File: config.mk
export PLATFORM = ihp-sg13g2
export DESIGN_NAME = iterative_divider
export DESIGN_NICKNAME = d
export VERILOG_FILES = /design/src/rtl/iterative_divider_pkg.sv /design/src/rtl/divider_step.sv /design/src/rtl/iterative_divider.sv
export SDC_FILE = /design/constraint.sdc
export NUM_CORES = 1
export LEC_CHECK = 0
export ABC_AREA = 1
export BUFFER_PORTS_ARGS = -buffer_cell sg13g2_buf_2
export CAP_MARGIN = 5
export CORE_ASPECT_RATIO = 1.4
export CORE_MARGIN = 20
export CORE_UTILIZATION = 54
export CTS_CLUSTER_DIAMETER = 120
export DETAILED_ROUTE_END_ITERATION = 7
export HOLD_SLACK_MARGIN = 0.08
export PLACE_DENSITY = 0.74
export SKIP_CTS_REPAIR_TIMING = 1
export SLEW_MARGIN = 25
export SYNTH_ARGS = -nofsm -noshare
export SYNTH_HDL_FRONTEND = slang
export SYNTH_HIERARCHICAL = 1
export SYNTH_SLANG_ARGS = --single-unit
File: constraint.sdc
create_clock -name clk -period 12.2 [get_ports clk]
set_input_delay 0.61 -clock clk [delete_from_list [all_inputs] [get_ports clk]]
set_output_delay 0.61 -clock clk [all_outputs]
set_load 0.01 [all_outputs]
File: src/rtl/iterative_divider_pkg.sv
// -----------------------------------------------------------------------------
// iterative_divider_pkg
//   Shared definitions for the multi-cycle RISC-V M-extension divide unit:
//   - funct codes selecting DIV / DIVU / REM / REMU
//   - 2-bit FSM state encoding (IDLE, RUN, FIX, DONE)
//   - small decode helpers for the funct field
// -----------------------------------------------------------------------------
package iterative_divider_pkg;

  // funct[1] selects remainder (1) vs quotient (0);
  // funct[0] selects unsigned (1) vs signed (0).
  localparam logic [1:0] DIV_OP_DIV  = 2'b00;
  localparam logic [1:0] DIV_OP_DIVU = 2'b01;
  localparam logic [1:0] DIV_OP_REM  = 2'b10;
  localparam logic [1:0] DIV_OP_REMU = 2'b11;

  typedef enum logic [1:0] {
    ST_IDLE = 2'd0,
    ST_RUN  = 2'd1,
    ST_FIX  = 2'd2,
    ST_DONE = 2'd3
  } div_state_e;

  function automatic logic op_is_signed(input logic [1:0] f);
    return ~f[0];
  endfunction

  function automatic logic op_is_rem(input logic [1:0] f);
    return f[1];
  endfunction

endpackage

File: src/rtl/divider_step.sv
// -----------------------------------------------------------------------------
// divider_step
//   One combinational restoring-division iteration.
//   Ports:
//     rem_in       partial remainder entering this step (WORDSIZE bits)
//     dividend_bit next dividend bit shifted into the remainder
//     divisor_mag  divisor magnitude (unsigned)
//     rem_out      partial remainder after the trial subtraction
//     quo_bit      quotient bit produced by this step
// -----------------------------------------------------------------------------
module divider_step #(
  parameter int WORDSIZE = 64
) (
  input  logic [WORDSIZE-1:0] rem_in,
  input  logic                dividend_bit,
  input  logic [WORDSIZE-1:0] divisor_mag,
  output logic [WORDSIZE-1:0] rem_out,
  output logic                quo_bit
);

  // The shifted remainder can exceed WORDSIZE bits when the divisor magnitude
  // is above 2^(WORDSIZE-1), so it is kept one bit wider.
  logic [WORDSIZE:0] shifted;
  logic [WORDSIZE:0] diff;
  logic              ge;

  always_comb begin
    shifted = {rem_in, dividend_bit};
    diff    = shifted - {1'b0, divisor_mag};
    // With shifted[W] clear both operands are below 2^W, so diff[W] is the
    // borrow. With shifted[W] set the shifted value always exceeds the divisor.
    ge      = shifted[WORDSIZE] | ~diff[WORDSIZE];
    quo_bit = ge;
    rem_out = ge ? diff[WORDSIZE-1:0] : shifted[WORDSIZE-1:0];
  end

endmodule

File: src/rtl/iterative_divider.sv
// -----------------------------------------------------------------------------
// iterative_divider
//   Multi-cycle restoring divider for RISC-V DIV/DIVU/REM/REMU. One quotient
//   bit per cycle; operands are converted to magnitudes on start and the sign
//   is restored in a dedicated FIX cycle.
//   Ports:
//     clk, reset  rising-edge clock, asynchronous active-high reset
//     start       request; only accepted in IDLE
//     funct       00=DIV 01=DIVU 10=REM 11=REMU
//     dividend    rs1, sampled with an accepted start
//     divisor     rs2, sampled with an accepted start
//     busy        high in RUN, FIX and DONE
//     done        one-cycle pulse in DONE; result valid
//     result      quotient or remainder, held until the next load
//   Handshake: start is a request qualified by ~busy; it is accepted only on
//   an edge where the unit is IDLE, and done is the single-cycle completion
//   strobe for that request. Requests while busy are dropped, not queued.
// -----------------------------------------------------------------------------
module iterative_divider
  import iterative_divider_pkg::*;
#(
  parameter int WORDSIZE = 64
) (
  input  logic                clk,
  input  logic                reset,
  input  logic                start,
  input  logic [1:0]          funct,
  input  logic [WORDSIZE-1:0] dividend,
  input  logic [WORDSIZE-1:0] divisor,
  output logic                busy,
  output logic                done,
  output logic [WORDSIZE-1:0] result
);

  localparam int CW = $clog2(WORDSIZE + 1);
  localparam logic [CW-1:0]       CNT_INIT = CW'(WORDSIZE);
  localparam logic [CW-1:0]       CNT_LAST = CW'(1);
  localparam logic [WORDSIZE-1:0] MOST_NEG = {1'b1, {(WORDSIZE-1){1'b0}}};
  localparam logic [WORDSIZE-1:0] ALL_ONES = {WORDSIZE{1'b1}};

  div_state_e state_q, state_d;

  logic [CW-1:0]       cnt_q;
  logic [WORDSIZE-1:0] rem_q;
  logic [WORDSIZE-1:0] quo_q;
  logic [WORDSIZE-1:0] dvs_q;
  logic                rem_sel_q;
  logic                dvd_neg_q;
  logic                dvs_neg_q;
  logic [WORDSIZE-1:0] result_q;

  // ---------------------------------------------------------------------------
  // Operand decode on the input buses (only meaningful when start is taken)
  // ---------------------------------------------------------------------------
  logic                in_signed;
  logic                in_dvd_neg;
  logic                in_dvs_neg;
  logic [WORDSIZE-1:0] in_dvd_mag;
  logic [WORDSIZE-1:0] in_dvs_mag;
  logic                in_div_zero;
  logic                in_overflow;
  logic                in_special;
  logic [WORDSIZE-1:0] in_special_result;

  always_comb begin
    in_signed   = op_is_signed(funct);
    in_dvd_neg  = in_signed & dividend[WORDSIZE-1];
    in_dvs_neg  = in_signed & divisor[WORDSIZE-1];
    // Negating the most negative value yields the same bit pattern, which is
    // exactly its magnitude when read as unsigned.
    in_dvd_mag  = in_dvd_neg ? -dividend : dividend;
    in_dvs_mag  = in_dvs_neg ? -divisor  : divisor;
    in_div_zero = (divisor == '0);
    in_overflow = in_signed & (dividend == MOST_NEG) & (divisor == ALL_ONES);
    in_special  = in_div_zero | in_overflow;

    in_special_result = '0;
    if (in_div_zero) begin
      in_special_result = op_is_rem(funct) ? dividend : ALL_ONES;
    end else if (in_overflow) begin
      in_special_result = op_is_rem(funct) ? '0 : dividend;
    end
  end

  // ---------------------------------------------------------------------------
  // Restoring iteration
  // ---------------------------------------------------------------------------
  logic [WORDSIZE-1:0] step_rem;
  logic                step_bit;

  divider_step #(
    .WORDSIZE (WORDSIZE)
  ) u_step (
    .rem_in       (rem_q),
    .dividend_bit (quo_q[WORDSIZE-1]),
    .divisor_mag  (dvs_q),
    .rem_out      (step_rem),
    .quo_bit      (step_bit)
  );

  // ---------------------------------------------------------------------------
  // Sign correction applied in FIX. For unsigned ops both flags are clear.
  // ---------------------------------------------------------------------------
  logic [WORDSIZE-1:0] quo_fixed;
  logic [WORDSIZE-1:0] rem_fixed;
  logic [WORDSIZE-1:0] fixed_result;

  always_comb begin
    quo_fixed    = (dvd_neg_q ^ dvs_neg_q) ? -quo_q : quo_q;
    rem_fixed    = dvd_neg_q ? -rem_q : rem_q;
    fixed_result = rem_sel_q ? rem_fixed : quo_fixed;
  end

  // ---------------------------------------------------------------------------
  // FSM
  // ---------------------------------------------------------------------------
  always_ff @(posedge clk or posedge reset) begin
    if (reset) begin
      state_q <= ST_IDLE;
    end else begin
      state_q <= state_d;
    end
  end

  always_comb begin
    state_d = state_q;
    unique case (state_q)
      ST_IDLE: begin
        if (start) begin
          state_d = in_special ? ST_DONE : ST_RUN;
        end
      end
      ST_RUN: begin
        if (cnt_q == CNT_LAST) begin
          state_d = ST_FIX;
        end
      end
      ST_FIX:  state_d = ST_DONE;
      ST_DONE: state_d = ST_IDLE;
      default: state_d = ST_IDLE;
    endcase
  end

  // ---------------------------------------------------------------------------
  // Datapath registers
  // ---------------------------------------------------------------------------
  always_ff @(posedge clk or posedge reset) begin
    if (reset) begin
      cnt_q     <= '0;
      rem_q     <= '0;
      quo_q     <= '0;
      dvs_q     <= '0;
      rem_sel_q <= 1'b0;
      dvd_neg_q <= 1'b0;
      dvs_neg_q <= 1'b0;
      result_q  <= '0;
    end else begin
      unique case (state_q)
        ST_IDLE: begin
          if (start) begin
            rem_sel_q <= op_is_rem(funct);
            dvd_neg_q <= in_dvd_neg;
            dvs_neg_q <= in_dvs_neg;
            rem_q     <= '0;
            // The quotient register starts out holding the dividend; its MSB
            // feeds each step and the freed LSB receives the quotient bit.
            quo_q     <= in_dvd_mag;
            dvs_q     <= in_dvs_mag;
            cnt_q     <= CNT_INIT;
            if (in_special) begin
              result_q <= in_special_result;
            end
          end
        end
        ST_RUN: begin
          rem_q <= step_rem;
          quo_q <= {quo_q[WORDSIZE-2:0], step_bit};
          cnt_q <= cnt_q - CNT_LAST;
        end
        ST_FIX: begin
          result_q <= fixed_result;
        end
        default: begin
        end
      endcase
    end
  end

  assign busy   = (state_q != ST_IDLE);
  assign done   = (state_q == ST_DONE);
  assign result = result_q;

endmodule

; ---- Yosys cells after proc, flatten, opt, wreduce, memory -nomap -nowiden
; Index checks and enable logic that the tools add are counted.
[word_totals]
register_bits = 268
rom_bits = 0
ramBits = 0
memories = 0
wordCells = 65
latchBits = 0
[op_classes]
n_div = 0
multipliers = 0
addsub = 6
n_shift = 0
eq_ne = 9
n_lt_le_gt_ge = 0
reduce_logical = 9
n_mux = 23
n_bitwise = 9
[ops]
columns = operator, count
row1 = $mux 64, 14
row2 = $pmux 64 s2, 3
row3 = $neg 64->64, 4
row4 = $eq 64x64->1 const B, 2
row5 = $sub 65x64->65, 1
row6 = $logic_not 64->1, 1
row7 = $pmux 7 s2, 1
row8 = $pmux 2 s4, 1
row9 = $eq 7x1->1 const B, 1
row10 = $mux 7, 1
row11 = $sub 7x1->7 const B, 1
row12 = $mux 2, 3
row13 = $ne 2x2->1 const B, 3
row14 = $reduce_and 2->1, 3
row15 = $reduce_bool 2->1, 3
row16 = $and 1x1->1, 4
row17 = $eq 2x2->1 const B, 2
row18 = $reduce_and 3->1, 1
row19 = $eq 2x1->1 const B, 1
row20 = $logic_not 2->1, 1
row21 = $not 1->1, 2
row22 = $or 1x1->1, 2
row23 = $xor 1x1->1, 1

; ---- Longest topological paths before layout
; Gate-level depths: netlist of the first run.
[logic_depth]
depth_word = 8
ltp_mapped = 46
ltp_nobuf = 46

; ---- Cells and area by module
; The synthesis of the first run kept the hierarchy.
[modules_own_cells]
columns = mod, seq_area_each_um2, instances, area_each_um2, cells_per_inst
row1 = iterative_divider, 13129.0, 1, 33196.6, 2564
row2 = divider_step, 0.0, 1, 7620.5, 898

; ---- Worst setup path after synthesis of the first run
; No wires, ideal clock.
[synth_path]
path_kind = input port to flip-flop
from = input dividend[1]
to = register result_q[3] (netlist: result[3])
path_stages = 23
setup_slack_ps = 9220
arrival_ps = 2854
setup_ps = 126
required_time_ps = 12074
path_buffers = 6
path_cell_list = buf_4 -> nor3_2 -> nand3_1 -> buf_2 -> nor3_2 -> nand4_1 -> nor3_2 -> nand4_1 -> nor3_2 -> nand4_1 -> nor3_2 -> nand4_1 -> buf_2 -> nor3_2 -> nand3_1 -> nand3_1 -> nand2_2 -> buf_8 -> inv_8 -> buf_16 -> buf_16 -> o21ai_1 -> o21ai_1
[synth_between]
elab_chain_len = 8
[synth_rtl]
columns = element, line_no
row1 = start: declaration, iterative_divider.sv:28  ; input logic [WORDSIZE-1:0] dividend,
row2 = $eq 64x64->1 *, iterative_divider.sv:74  ; in_overflow = in_signed & (dividend == MOST_NEG) & (divisor == ALL_ONES);
row3 = $and 1x1->1 * (2 in series), iterative_divider.sv:74
row4 = $mux 64, iterative_divider.sv:80  ; end else if (in_overflow) begin
row5 = $mux 64, iterative_divider.sv:78  ; if (in_div_zero) begin
row6 = $mux 64, iterative_divider.sv:170  ; if (in_special) begin
row7 = $mux 64, iterative_divider.sv:160  ; if (start) begin
row8 = $pmux 64 s2, iterative_divider.sv:158  ; unique case (state_q)
row9 = end signal: assignment, iterative_divider.sv:171  ; result_q <= in_special_result;
row10 = end signal: assignment, iterative_divider.sv:181  ; result_q <= fixed_result;
row11 = end: declaration, iterative_divider.sv:50  ; logic [WORDSIZE-1:0] result_q;
; Every way passes the cells marked *; elsewhere a longest branch is shown, timed or not. The select of a mux whose other input is x is not followed.
; A chain may end at the register's enable or synchronous reset.

; ---- Worst setup path in the final report of the first run
[layout_path]
from = input divisor[1]
to = register result_q[22] (netlist: result[22])
[layout_between]
elab_chain_len = 7
[layout_rtl]
columns = element, line_no
row1 = start: declaration, iterative_divider.sv:29  ; input logic [WORDSIZE-1:0] divisor,
row2 = $eq 64x64->1, iterative_divider.sv:74
row3 = $and 1x1->1, iterative_divider.sv:74
row4 = $mux 64, iterative_divider.sv:80
row5 = $mux 64, iterative_divider.sv:78
row6 = $mux 64, iterative_divider.sv:170
row7 = $mux 64, iterative_divider.sv:160
row8 = $pmux 64 s2, iterative_divider.sv:158
; Several ways; a longest one is shown, not always the timed one. The select of a mux whose other input is x is not followed.

==> impl_metrics.xml, run 1 <==
<?xml version="1.0" encoding="UTF-8"?>
<metrics>
  <group name="status">
    <metric name="status" unit="">completed</metric>
  </group>
  <group name="detailed_routing">
    <metric name="drcViolationCount" unit="">0</metric>
    <metric name="detail_route.wirelength.metal2" unit="um">44200</metric>
    <metric name="drt-vias-per-instance" unit="">6.22</metric>
    <metric name="via_count" unit="">23148</metric>
    <metric name="wl_metal3" unit="um">42000</metric>
    <metric name="antenna_violating_nets_remaining" unit="">0</metric>
    <metric name="detail_route.wl_per_cell" unit="um">24.5</metric>
    <metric name="drt-total-wl" unit="um">91300</metric>
    <metric name="drt_iter0_markers" unit="">1308</metric>
    <metric name="dr.pass1.iters" unit="">5</metric>
    <metric name="metal4_wirelength" unit="um">4960</metric>
  </group>
  <group name="hold_path">
    <metric name="worstHoldPathType" unit="">flop to flop</metric>
    <metric name="timing.hold.worst_path_depth" unit="">2</metric>
  </group>
  <group name="sta">
    <metric name="worstMarginPinSlew" unit="ns">0.942</metric>
    <metric name="timing.final.setup_violations" unit="">0</metric>
    <metric name="drv_fanout" unit="">0</metric>
    <metric name="final-hold-violation-count" unit="">0</metric>
    <metric name="min_period" unit="ns">4.43</metric>
    <metric name="post_route_fraction_of_the_period_consumed_by_the_critical_path" unit="%">36.3</metric>
    <metric name="tns" unit="ns">0</metric>
    <metric name="slew-limit-headroom" unit="%">62.4</metric>
    <metric name="slew_viol_final" unit="">0</metric>
    <metric name="grt_setup_unrepaired" unit="">no</metric>
    <metric name="finalClockSkew" unit="ns">0.00515</metric>
    <metric name="maxClockFrequency" unit="GHz">0.226</metric>
  </group>
  <group name="global_routing">
    <metric name="grt_util_all_layers" unit="%">11.8</metric>
    <metric name="number_of_global_route_vias_before_repair" unit="">22137</metric>
    <metric name="maximum_number_of_pins_on_one_net_before_global_route_repair" unit="">9</metric>
    <metric name="first_pass_grt_wire_length" unit="um">141000</metric>
    <metric name="grt_antenna_before_repair" unit="">0</metric>
    <metric name="grt_remaining_overflow" unit="">0</metric>
  </group>
  <group name="synth">
    <metric name="synth_area_leaders" unit="">sg13g2_dfrbpq_1 (32%), sg13g2_o21ai_1 (12%), sg13g2_nor2_1 (7.6%), sg13g2_nand2_1 (7.6%), sg13g2_a21oi_1 (7.0%)</metric>
    <metric name="post_synth_num_cell_types" unit="">37</metric>
    <metric name="synth.mux.area_fraction" unit="%">0</metric>
    <metric name="postSynth.topFlopCell" unit="">sg13g2_dfrbpq_1</metric>
    <metric name="ys_ff_latch" unit="">268</metric>
    <metric name="syn_avg_cell_area" unit="um2">11.8</metric>
    <metric name="post_synth_inst_count" unit="">3462</metric>
    <metric name="ys_warn_count" unit="">4</metric>
    <metric name="yosysSeqAreaShare" unit="%">32.2</metric>
    <metric name="synthesis.nets" unit="">3595</metric>
    <metric name="netlist_area" unit="mm2">0.0408</metric>
    <metric name="dominant_combinational_cell_family_by_area_after_synthesis" unit="">simple AND/OR/NAND/NOR gates</metric>
    <metric name="synth-xor-area-share" unit="%">7.15</metric>
    <metric name="synth.cells.most_frequent" unit="">sg13g2_o21ai_1 (543), sg13g2_inv_1 (488), sg13g2_nor2_1 (430)</metric>
    <metric name="yosysTopAreaCellShare" unit="%">32.2</metric>
    <metric name="post_synth_and_or_nand_nor_area_fraction" unit="%">27.2</metric>
    <metric name="synthDominantAreaCellType" unit="">sg13g2_dfrbpq_1</metric>
    <metric name="cell_with_the_most_instances_after_synthesis" unit="">sg13g2_o21ai_1</metric>
    <metric name="synth_compound_gate_area_share" unit="%">21.2</metric>
  </group>
  <group name="clock_tree">
    <metric name="clk_pin_slew" unit="ns">0.02</metric>
    <metric name="max-clock-path-buffers" unit="">3</metric>
    <metric name="ctsRootBufferMaster" unit="">sg13g2_buf_16</metric>
    <metric name="maximum_level_of_the_cts_h_tree" unit="">3</metric>
    <metric name="cts-buffers-inserted" unit="">43</metric>
    <metric name="clock_sinks" unit="">268</metric>
    <metric name="clk_latency_worst_skew_pair" unit="ns">0.28</metric>
    <metric name="tritoncts" unit="">done</metric>
  </group>
  <group name="setup_path">
    <metric name="timing.critical_path.depth" unit="">24</metric>
    <metric name="critPathRequiredTime" unit="ns">12.34</metric>
    <metric name="critPathKind" unit="">input port to flop</metric>
    <metric name="worstSetupEndpointType" unit="">flop</metric>
    <metric name="reg2reg_slack" unit="ns">8.25</metric>
    <metric name="critical_path_cell_by_cell" unit="">buf_2 -&gt; nor2_2 -&gt; nand4_1 -&gt; nor3_2 -&gt; nand4_1 -&gt; nor3_2 -&gt; nand4_1 -&gt; nor3_2 -&gt; nand3_1 -&gt; nor3_2 -&gt; nand3_1 -&gt; nor2_2 -&gt; nand2b_2 -&gt; nor3_2 -&gt; nand3_1 -&gt; nand3_1 -&gt; nand2_2 -&gt; buf_1 -&gt; buf_1 -&gt; buf_1 -&gt; buf_1 -&gt; buf_1 -&gt; nor2b_1 -&gt; a22oi_1</metric>
    <metric name="reg2reg_depth" unit="">46</metric>
    <metric name="arrival" unit="ns">4.57</metric>
    <metric name="max_stage_delay" unit="ns">0.32</metric>
    <metric name="setup.worst_path.start_class" unit="">input port</metric>
    <metric name="crit_slowest_cell" unit="">sg13g2_nand3_1</metric>
    <metric name="cp.buffers_inverters" unit="">6</metric>
    <metric name="path_max_fanout" unit="">8</metric>
    <metric name="crit_family" unit="">simple AND/OR/NAND/NOR gates</metric>
  </group>
  <group name="floorplanning">
    <metric name="core" unit="mm2">0.0745</metric>
    <metric name="design.portCount" unit="">199</metric>
    <metric name="well_tap_count" unit="">0</metric>
    <metric name="floorplan.initialDensity" unit="%">54.8</metric>
    <metric name="die_area" unit="mm2">0.0995</metric>
    <metric name="die_y" unit="um">365</metric>
    <metric name="die_width" unit="um">272</metric>
    <metric name="floorplan.rows" unit="">85</metric>
  </group>
  <group name="pwr">
    <metric name="vdd_drop_max" unit="mV">2.52</metric>
    <metric name="power.density_cell_area" unit="mW/mm2">86.1</metric>
    <metric name="cellLeakagePower" unit="nW">2090</metric>
  </group>
  <group name="cells_and_area">
    <metric name="final-instance-count-excl-fill" unit="">3721</metric>
    <metric name="design.final.nets" unit="">3849</metric>
    <metric name="area_growth" unit="%">8.68</metric>
    <metric name="fillCellCount" unit="">4253</metric>
    <metric name="drive_above_1_share" unit="%">9.84</metric>
    <metric name="antenna-diode-count" unit="">0</metric>
  </group>
  <group name="job">
    <metric name="cap_viol_max_count" unit="">0</metric>
  </group>
  <group name="place">
    <metric name="dp_hpwl" unit="um">75900</metric>
    <metric name="io_buffers" unit="">198</metric>
    <metric name="finalWeightedCongestion" unit="">0.531</metric>
    <metric name="dpl.cell_count" unit="">3671</metric>
  </group>
</metrics>
placed cells by master (no fill, tap or decap):
| cell | instances |
|---|---|
| sg13g2_nor3_1 | 39 |
| sg13g2_o21ai_1 | 543 |
| sg13g2_a221oi_1 | 12 |
| sg13g2_buf_2 | 198 |
| sg13g2_buf_1 | 250 |
| sg13g2_nand2b_2 | 3 |
| sg13g2_nand3b_1 | 34 |
| sg13g2_nand2_1 | 426 |
| sg13g2_xnor2_1 | 168 |
| sg13g2_xor2_1 | 33 |
| sg13g2_inv_2 | 3 |
| sg13g2_nor4_1 | 22 |
| sg13g2_a21o_1 | 16 |
| sg13g2_dfrbpq_1 | 268 |
| sg13g2_or2_1 | 4 |
| sg13g2_a21oi_2 | 3 |
| sg13g2_a21oi_1 | 317 |
| sg13g2_nand2b_1 | 38 |
| sg13g2_inv_8 | 2 |
| sg13g2_a22oi_1 | 38 |
| sg13g2_nor3_2 | 23 |
| sg13g2_nor2_2 | 12 |
| sg13g2_inv_1 | 488 |
| sg13g2_inv_4 | 2 |
| sg13g2_nor2_1 | 430 |
| sg13g2_or4_1 | 1 |
| sg13g2_nor2b_1 | 32 |
| sg13g2_nor2b_2 | 1 |
| sg13g2_buf_16 | 49 |
| sg13g2_and4_1 | 1 |
| sg13g2_and3_1 | 3 |
| sg13g2_nand2_2 | 70 |
| sg13g2_nand3_1 | 142 |
| sg13g2_and2_1 | 14 |
| sg13g2_nand4_1 | 36 |
flip-flops by register name (all words and copies together), names as in the netlist:
register   count
dvs_q         64
quo_q         64
rem_q         64
result        64
cnt_q          7
state_q        2
dvd_neg_q      1
dvs_neg_q      1
rem_sel_q      1
worst paths after layout:
check                             endpoint       start
worst max register to register   rem_q[23]   quo_q[63]
min in group asynchronous       result[61]       reset
worst min-delay path              cnt_q[2]    cnt_q[2]
max in group asynchronous        quo_q[25]       reset
worst min register to register    cnt_q[2]    cnt_q[2]
worst max-delay path            result[22]  divisor[1]
kinds of logic (layout without fill, tap and decap cells):
family,Yosys count,count (layout)
compound gates,929,929
xor+xnor,201,201
buf+inv,733,992
flops,268,268
simple gates,1331,1331
worst reg2reg max path: cells and delay by family, from the launching register on:
family          cells  stage delay (ns)
buf+inv             5             0.84
flops               1             0.27
compound gates      4             0.36
simple gates       37             2.34
metrics by stage:
stage	power, mW	setup slack [ns]	util, %	instance area [um2]	hold slack (ns)
2_1_floorplan	2.71	6.86	-	40800	0.270
3_3_place_gp	2.90	7.74	56.6	42100	0.283
3_5_place_dp	2.93	7.54	56.6	42100	0.292
4_1_cts	3.81	7.84	59.6	44400	0.298
5_1_grt	4.05	7.39	59.6	44400	0.308
6_report	3.82	7.77	59.6	44400	0.291
power breakdown:
| group | internal, mW | switching [mW] |
|---|---|---|
| Sequential | 1.44 | 0.133 |
| Clock | 0.584 | 0.281 |
| Combinational | 0.517 | 0.861 |
| Total | 2.54 | 1.27 |
layout make-up:
type,count,area [um2],share of cell area (%)
Inverter,494,2730,6.14
Sequential cell,268,13100,29.6
Multi-Input combinational cell,2461,22700,51.1
Clock buffer,49,2220,5.01
Timing Repair Buffer,448,3610,8.14
Clock inverter,1,10.9,0.0245
metal layers:
layer | up-vias | part of all wire (%) | global-route usage (%)
Metal1 | 11905 | - | -
Metal2 | 10444 | 48 | 28.3
Metal3 | 793 | 46 | 19.2
Metal4 | 6 | 5.4 | 0.439
Metal5 | - | 0.033 | 0
Power figures use the tool's default switching activity.
==> run 2: changes to the inputs <==
--- a/config.mk
+++ b/config.mk
@@ -14,7 +14,7 @@
 export CTS_CLUSTER_DIAMETER = 120
 export DETAILED_ROUTE_END_ITERATION = 7
 export HOLD_SLACK_MARGIN = 0.08
-export PLACE_DENSITY = 0.74
+export PLACE_DENSITY = 0.77
 export SKIP_CTS_REPAIR_TIMING = 1
 export SLEW_MARGIN = 25
 export SYNTH_ARGS = -nofsm -noshare
==> constraint.sdc (replaced) <==
create_clock -name clk -period 3.6 [get_ports clk]
set_input_delay 0.18 -clock clk [delete_from_list [all_inputs] [get_ports clk]]
set_output_delay 0.18 -clock clk [all_outputs]
set_load 0.01 [all_outputs]
==> impl_metrics.xml, run 2 (synthesized netlist as in run 1, its figures left out) <==
<?xml version="1.0" encoding="UTF-8"?>
<metrics>
  <group name="clock_tree">
    <metric name="clock_sinks" unit="">268</metric>
    <metric name="maximum_level_of_the_cts_h_tree" unit="">3</metric>
    <metric name="max-clock-path-buffers" unit="">3</metric>
    <metric name="clk_latency_worst_skew_pair" unit="ns">0.27</metric>
    <metric name="tritoncts" unit="">done</metric>
    <metric name="clk_pin_slew" unit="ns">0.02</metric>
    <metric name="cts-buffers-inserted" unit="">43</metric>
    <metric name="ctsRootBufferMaster" unit="">sg13g2_buf_16</metric>
  </group>
  <group name="sta">
    <metric name="drv_fanout" unit="">0</metric>
    <metric name="finalClockSkew" unit="ns">0.00621</metric>
    <metric name="slew_viol_final" unit="">0</metric>
    <metric name="tns" unit="ns">0</metric>
    <metric name="final-hold-violation-count" unit="">0</metric>
    <metric name="worstMarginPinSlew" unit="ns">0.646</metric>
    <metric name="timing.final.setup_violations" unit="">0</metric>
    <metric name="maxClockFrequency" unit="GHz">0.300</metric>
    <metric name="min_period" unit="ns">3.33</metric>
    <metric name="slew-limit-headroom" unit="%">74.3</metric>
    <metric name="final.setup.worst_slack" unit="ns">0.270</metric>
    <metric name="post_route_fraction_of_the_period_consumed_by_the_critical_path" unit="%">92.5</metric>
  </group>
  <group name="cells_and_area">
    <metric name="area_growth" unit="%">10.0</metric>
    <metric name="drive_above_1_share" unit="%">10.5</metric>
    <metric name="design.final.nets" unit="">3897</metric>
    <metric name="post-route-util" unit="%">60.3</metric>
    <metric name="antenna-diode-count" unit="">0</metric>
    <metric name="final_cell_mix" unit="">sg13g2_o21ai_1 (543), sg13g2_inv_1 (487), sg13g2_nor2_1 (429), sg13g2_nand2_1 (425), sg13g2_a21oi_1 (317)</metric>
    <metric name="mostFrequentLayoutCell" unit="">sg13g2_o21ai_1</metric>
  </group>
  <group name="setup_path">
    <metric name="worstSetupEndpointType" unit="">flop</metric>
    <metric name="reg2reg_slack" unit="ns">0.35</metric>
    <metric name="timing.critical_path.depth" unit="">20</metric>
    <metric name="critPathRequiredTime" unit="ns">3.74</metric>
    <metric name="max_stage_delay" unit="ns">0.30</metric>
    <metric name="crit_slowest_cell" unit="">sg13g2_nand4_1</metric>
    <metric name="critical_path_cell_by_cell" unit="">buf_2 -&gt; nor3_2 -&gt; nand3_1 -&gt; nor3_2 -&gt; nand4_1 -&gt; nor3_2 -&gt; nand4_1 -&gt; nor3_2 -&gt; nand4_1 -&gt; nor3_2 -&gt; nand4_1 -&gt; nor3_2 -&gt; nand3_1 -&gt; nand3_1 -&gt; nand2_2 -&gt; buf_4 -&gt; buf_8 -&gt; buf_1 -&gt; nor2_1 -&gt; a22oi_1</metric>
    <metric name="setup.worst_path.start_class" unit="">input port</metric>
    <metric name="arrival" unit="ns">3.47</metric>
    <metric name="crit-reg2reg-launch" unit="">quo_q[63]</metric>
    <metric name="timing.critical_path.mode_cell" unit="">sg13g2_nor3_2</metric>
    <metric name="path_max_fanout" unit="">8</metric>
    <metric name="cp.buffers_inverters" unit="">4</metric>
    <metric name="critPathKind" unit="">input port to flop</metric>
    <metric name="crit_family" unit="">simple AND/OR/NAND/NOR gates</metric>
    <metric name="reg2reg_depth" unit="">43</metric>
    <metric name="crit-reg2reg-capture" unit="">rem_q[29]</metric>
  </group>
  <group name="floorplanning">
    <metric name="die_y" unit="um">365</metric>
    <metric name="design.portCount" unit="">199</metric>
    <metric name="die_area" unit="mm2">0.0995</metric>
    <metric name="floorplan.initialDensity" unit="%">54.8</metric>
    <metric name="die_width" unit="um">272</metric>
    <metric name="well_tap_count" unit="">0</metric>
    <metric name="floorplan.rows" unit="">85</metric>
    <metric name="core" unit="mm2">0.0745</metric>
  </group>
  <group name="pwr">
    <metric name="vdd_drop_max" unit="mV">11.7</metric>
    <metric name="power.density_cell_area" unit="mW/mm2">290</metric>
    <metric name="combPwrFrac" unit="%">36.7</metric>
    <metric name="intPower" unit="mW">8.70</metric>
    <metric name="power.net_switching" unit="mW">4.31</metric>
    <metric name="power.switching_fraction" unit="%">33.2</metric>
    <metric name="power.sequential.fraction" unit="%">40.9</metric>
    <metric name="cellLeakagePower" unit="nW">2050</metric>
    <metric name="clkPwrFrac" unit="%">22.5</metric>
  </group>
  <group name="global_routing">
    <metric name="grt_util_all_layers" unit="%">11.5</metric>
    <metric name="grt_antenna_before_repair" unit="">0</metric>
    <metric name="first_pass_grt_wire_length" unit="um">137000</metric>
    <metric name="number_of_global_route_vias_before_repair" unit="">21933</metric>
    <metric name="maximum_number_of_pins_on_one_net_before_global_route_repair" unit="">9</metric>
    <metric name="grt_remaining_overflow" unit="">0</metric>
  </group>
  <group name="job">
    <metric name="cap_viol_max_count" unit="">0</metric>
  </group>
  <group name="detailed_routing">
    <metric name="detail_route.wl_per_cell" unit="um">23.6</metric>
    <metric name="via_count" unit="">22856</metric>
    <metric name="dr.pass1.iters" unit="">4</metric>
    <metric name="drt-total-wl" unit="um">89100</metric>
    <metric name="antenna_violating_nets_remaining" unit="">0</metric>
    <metric name="drt_iter0_markers" unit="">1350</metric>
    <metric name="drt-vias-per-instance" unit="">6.06</metric>
    <metric name="drcViolationCount" unit="">0</metric>
  </group>
  <group name="hold_path">
    <metric name="min_delay_worst_endpoint" unit="">dvs_q[63]</metric>
    <metric name="worstHoldPathType" unit="">input port to flop</metric>
    <metric name="hp-start" unit="">divisor[63]</metric>
    <metric name="timing.hold.worst_path_depth" unit="">3</metric>
  </group>
  <group name="status">
    <metric name="status" unit="">completed</metric>
  </group>
  <group name="place">
    <metric name="finalWeightedCongestion" unit="">0.526</metric>
    <metric name="dpl_worst_slack" unit="ns">-0.0913</metric>
    <metric name="io_buffers" unit="">198</metric>
    <metric name="dp_hpwl" unit="um">74200</metric>
  </group>
</metrics>
[run 2: stage by stage]
stage	total power, mW	instance area [um2]	cells	hold slack, ns
floorplan	9.15	40800	3462	0.270
global placement	9.92	42600	3712	0.285
detailed placement	10.0	42600	3713	0.288
CTS	13.0	44800	3763	0.0781
global route	13.8	44900	3769	0.0949
finish	13.0	44900	3769	0.118
[run 2: final cells by class]
type / instances / area (um2)
multi-input cells: 2461 / 22700
clock buffers: 49 / 2220
clock inverters: 1 / 10.9
repair buffers: 496 / 4150
flip-flops and latches: 268 / 13100
inverters: 494 / 2730
fillers: 4316 / 29600
[run 2: power groups by stage]
stage | combinational, mW | sequential (mW) | clock [mW]
finish | 4.77 | 5.32 | 2.92
global route | 5.40 | 5.39 | 3.04
CTS | 4.70 | 5.31 | 2.94
detailed placement | 4.67 | 5.34 | 0
global placement | 4.60 | 5.32 | 0
floorplan | 3.98 | 5.17 | 0
[run 2: how the worst max path moves through the flow]
stage | endpoint | start | slack [ns]
after floorplan | rem_q[54] | quo_q[63] | 0.79
after global placement | result[36] | divisor[0] | 0.09
after detailed placement | result[47] | divisor[1] | -0.09
after CTS | result[47] | divisor[1] | 0.24
after global routing | rem_q[29] | quo_q[63] | -0.01
final | result[47] | dividend[0] | 0.27
[run 2: worst reg2reg max path, delay by kind of cell, from the launching register on]
kind	cells	stage delay [ns]
buffers and inverters	2	0.27
AO/OA/AOI/OAI	4	0.32
flip-flops	1	0.21
AND/OR/NAND/NOR	37	2.33
[run 2: routing by layer]
layer   up-vias  global-route usage (%)  wire length, um
Metal1    12014                       -                -
Metal3      743                    19.2            41300
Metal4        2                   0.215             4840
Metal5        -                       0               15
Metal2    10097                    27.5            42900
==> run 3: changes to the inputs <==
--- a/config.mk
+++ b/config.mk
@@ -19,5 +19,4 @@
 export SLEW_MARGIN = 25
 export SYNTH_ARGS = -nofsm -noshare
 export SYNTH_HDL_FRONTEND = slang
-export SYNTH_HIERARCHICAL = 1
 export SYNTH_SLANG_ARGS = --single-unit
==> impl_metrics.xml, run 3 <==
<?xml version="1.0" encoding="UTF-8"?>
<metrics>
  <group name="pwr">
    <metric name="combPwrFrac" unit="%">48.5</metric>
    <metric name="power.net_switching" unit="mW">7.04</metric>
    <metric name="total_power" unit="mW">18.9</metric>
    <metric name="vdd_drop_max" unit="mV">17.4</metric>
    <metric name="clkPwrFrac" unit="%">15.4</metric>
    <metric name="power.density_cell_area" unit="mW/mm2">401</metric>
    <metric name="intPower" unit="mW">11.8</metric>
    <metric name="cellLeakagePower" unit="nW">1990</metric>
    <metric name="power.switching_fraction" unit="%">37.3</metric>
    <metric name="power.sequential.fraction" unit="%">36.1</metric>
  </group>
  <group name="setup_path">
    <metric name="cp.buffers_inverters" unit="">8</metric>
    <metric name="critPathKind" unit="">input port to flop</metric>
    <metric name="arrival" unit="ns">3.81</metric>
    <metric name="crit_family" unit="">simple AND/OR/NAND/NOR gates</metric>
    <metric name="setup.worst_path.start_class" unit="">input port</metric>
    <metric name="timing.critical_path.mode_cell" unit="">sg13g2_nor2_2</metric>
    <metric name="crit_slowest_cell" unit="">sg13g2_nand4_1</metric>
    <metric name="path_max_fanout" unit="">8</metric>
    <metric name="max_stage_delay" unit="ns">0.18</metric>
    <metric name="critPathRequiredTime" unit="ns">3.74</metric>
    <metric name="worstSetupEndpointType" unit="">flop</metric>
  </group>
  <group name="global_routing">
    <metric name="grt_antenna_before_repair" unit="">0</metric>
    <metric name="grt_remaining_overflow" unit="">0</metric>
    <metric name="first_pass_grt_wire_length" unit="um">133000</metric>
    <metric name="grt_util_all_layers" unit="%">11.1</metric>
    <metric name="number_of_global_route_vias_before_repair" unit="">21344</metric>
    <metric name="maximum_number_of_pins_on_one_net_before_global_route_repair" unit="">9</metric>
  </group>
  <group name="floorplanning">
    <metric name="well_tap_count" unit="">0</metric>
    <metric name="die_y" unit="um">365</metric>
    <metric name="design.portCount" unit="">199</metric>
    <metric name="die_area" unit="mm2">0.0993</metric>
    <metric name="core" unit="mm2">0.0745</metric>
    <metric name="die_width" unit="um">272</metric>
    <metric name="floorplan.rows" unit="">85</metric>
    <metric name="floorplan.initialDensity" unit="%">54.7</metric>
  </group>
  <group name="synth">
    <metric name="cell_with_the_most_instances_after_synthesis" unit="">sg13g2_nand2_1</metric>
    <metric name="synthDominantAreaCellType" unit="">sg13g2_dfrbpq_1</metric>
    <metric name="ys_ff_latch" unit="">268</metric>
    <metric name="yosysTopAreaCellShare" unit="%">32.2</metric>
    <metric name="post_synth_num_cell_types" unit="">38</metric>
    <metric name="synthesis.nets" unit="">3476</metric>
    <metric name="yosysSeqAreaShare" unit="%">32.2</metric>
    <metric name="netlist_area" unit="mm2">0.0407</metric>
    <metric name="synth.cells.most_frequent" unit="">sg13g2_nand2_1 (524), sg13g2_inv_1 (369), sg13g2_nor2_1 (342)</metric>
    <metric name="post_synth_inst_count" unit="">3343</metric>
    <metric name="syn_avg_cell_area" unit="um2">12.2</metric>
    <metric name="synth_area_leaders" unit="">sg13g2_dfrbpq_1 (32%), sg13g2_nand2_1 (9.3%), sg13g2_o21ai_1 (7.0%), sg13g2_a21oi_1 (6.5%), sg13g2_nor2_1 (6.1%)</metric>
    <metric name="postSynth.topFlopCell" unit="">sg13g2_dfrbpq_1</metric>
    <metric name="ys_warn_count" unit="">1</metric>
  </group>
  <group name="detailed_routing">
    <metric name="via_count" unit="">22546</metric>
    <metric name="drt_iter0_markers" unit="">1303</metric>
    <metric name="antenna_violating_nets_remaining" unit="">0</metric>
    <metric name="detail_route.wl_per_cell" unit="um">22.7</metric>
    <metric name="drcViolationCount" unit="">0</metric>
    <metric name="drt-total-wl" unit="um">87500</metric>
    <metric name="drt-vias-per-instance" unit="">5.85</metric>
    <metric name="dr.pass1.iters" unit="">5</metric>
  </group>
  <group name="sta">
    <metric name="min_period" unit="ns">3.67</metric>
    <metric name="grt_setup_unrepaired" unit="">yes</metric>
    <metric name="slew_viol_final" unit="">0</metric>
    <metric name="final-hold-violation-count" unit="">0</metric>
    <metric name="worstMarginPinSlew" unit="ns">0.618</metric>
    <metric name="timing.final.setup_violations" unit="">44</metric>
    <metric name="timing.hold.ws" unit="ns">0.134</metric>
    <metric name="maxClockFrequency" unit="GHz">0.273</metric>
    <metric name="drv_fanout" unit="">0</metric>
    <metric name="slew-limit-headroom" unit="%">75.4</metric>
    <metric name="final.setup.worst_slack" unit="ns">-0.0657</metric>
    <metric name="post_route_fraction_of_the_period_consumed_by_the_critical_path" unit="%">102</metric>
    <metric name="finalClockSkew" unit="ns">0.00506</metric>
  </group>
  <group name="cells_and_area">
    <metric name="area_growth" unit="%">15.6</metric>
    <metric name="post-route-util" unit="%">63.2</metric>
    <metric name="final_cell_mix" unit="">sg13g2_nand2_1 (508), sg13g2_buf_1 (446), sg13g2_inv_1 (366), sg13g2_nor2_1 (338), sg13g2_o21ai_1 (315)</metric>
    <metric name="drive_above_1_share" unit="%">15.0</metric>
    <metric name="mostFrequentLayoutCell" unit="">sg13g2_nand2_1</metric>
    <metric name="design.final.nets" unit="">3979</metric>
    <metric name="antenna-diode-count" unit="">0</metric>
    <metric name="fillCellCount" unit="">4050</metric>
  </group>
  <group name="place">
    <metric name="finalWeightedCongestion" unit="">0.503</metric>
    <metric name="io_buffers" unit="">198</metric>
    <metric name="dp_hpwl" unit="um">70600</metric>
  </group>
  <group name="clock_tree">
    <metric name="ctsRootBufferMaster" unit="">sg13g2_buf_16</metric>
    <metric name="maximum_level_of_the_cts_h_tree" unit="">3</metric>
    <metric name="clock_sinks" unit="">268</metric>
    <metric name="clk_latency_worst_skew_pair" unit="ns">0.27</metric>
    <metric name="tritoncts" unit="">done</metric>
    <metric name="clk_pin_slew" unit="ns">0.02</metric>
    <metric name="max-clock-path-buffers" unit="">3</metric>
    <metric name="cts-buffers-inserted" unit="">43</metric>
  </group>
  <group name="status">
    <metric name="status" unit="">finished with violations</metric>
    <metric name="failed_checks" unit="">negative setup slack</metric>
  </group>
  <group name="hold_path">
    <metric name="worstHoldPathType" unit="">input port to flop</metric>
  </group>
  <group name="job">
    <metric name="cap_viol_max_count" unit="">0</metric>
  </group>
</metrics>
[run 3: cell count changes in the layout (fill, tap and decap cells not counted), moves of 37 or more]
cell,change
sg13g2_nand2_2,+37
sg13g2_nor2_2,+55
sg13g2_buf_1,+175
sg13g2_a22oi_1,+62
sg13g2_nor2_1,-91
sg13g2_inv_1,-121
sg13g2_nand3_1,+69
sg13g2_nand2_1,+83
sg13g2_o21ai_1,-228
[run 3: cell families after synthesis]
logic type	synth area share (%)
and+or+nand+nor	30.8
DFF	32.2
xor gates and xnor gates	6.88
buffers and inverters	12.2
AOI/OAI and AO/OA	17.8
[run 3: routing by layer]
layer,track usage (%),vias to the layer above,wire (um)
Metal5,0,-,26
Metal4,0.267,5,4730
Metal3,18.6,754,40100
Metal2,26.1,9733,42600
Metal1,-,12054,-
[run 3: worst paths after layout]
path	startpoint	end	slack [ns]	cells after the start
min in group asynchronous	reset	dvs_q[63]	0.35	3
max	dividend[3]	result[9]	-0.07	39
max in group asynchronous	reset	rem_q[44]	2.34	6
min	divisor[15]	dvs_q[15]	0.13	3
max reg2reg	rem_q[0]	result[63]	0.03	37
min reg2reg	result[36]	result[36]	0.30	2
[run 3: worst register-to-register path: cells and delay by family (launching register included)]
family                 cells  stage delay [ns]
buffers and inverters      2             0.15
DFF                        1             0.19
AOI/OAI and AO/OA          1             0.15
and+or+nand+nor           34             2.97
[run 3: cell type report]
| cell class | count | area [um2] | area share (%) |
|---|---|---|---|
| multi-input combinational | 2428 | 22700 | 48.3 |
| sequential | 268 | 13100 | 27.9 |
| timing repair buffer | 716 | 6730 | 14.3 |
| inverter | 389 | 2260 | 4.80 |
| clock buffer | 49 | 2220 | 4.72 |
| clock inverter | 1 | 10.9 | 0.0231 |
[run 3: metrics by stage]
stage | cell area (um2) | instances | worst slack, ns | TNS (ns)
floorplan | 40700 | 3343 | -0.0665 | -2.89
global placement | 43600 | 3734 | -0.131 | -5.89
detailed placement | 43600 | 3735 | -0.457 | -15.18
CTS | 45900 | 3785 | -0.181 | -2.07
global route | 47100 | 3851 | -0.341 | -21.11
finish | 47100 | 3851 | -0.0657 | -1.39
[run 3: power by group through the flow]
stage                     Clock [mW]  Combinational, mW  Sequential, mW
final                           2.90               9.15            6.82
after global routing            3.03               10.2            6.95
after CTS                       2.92               8.66            6.82
after detailed placement           0               8.60            6.84
after global placement             0               8.45            6.81
after floorplan                    0               6.62            6.51
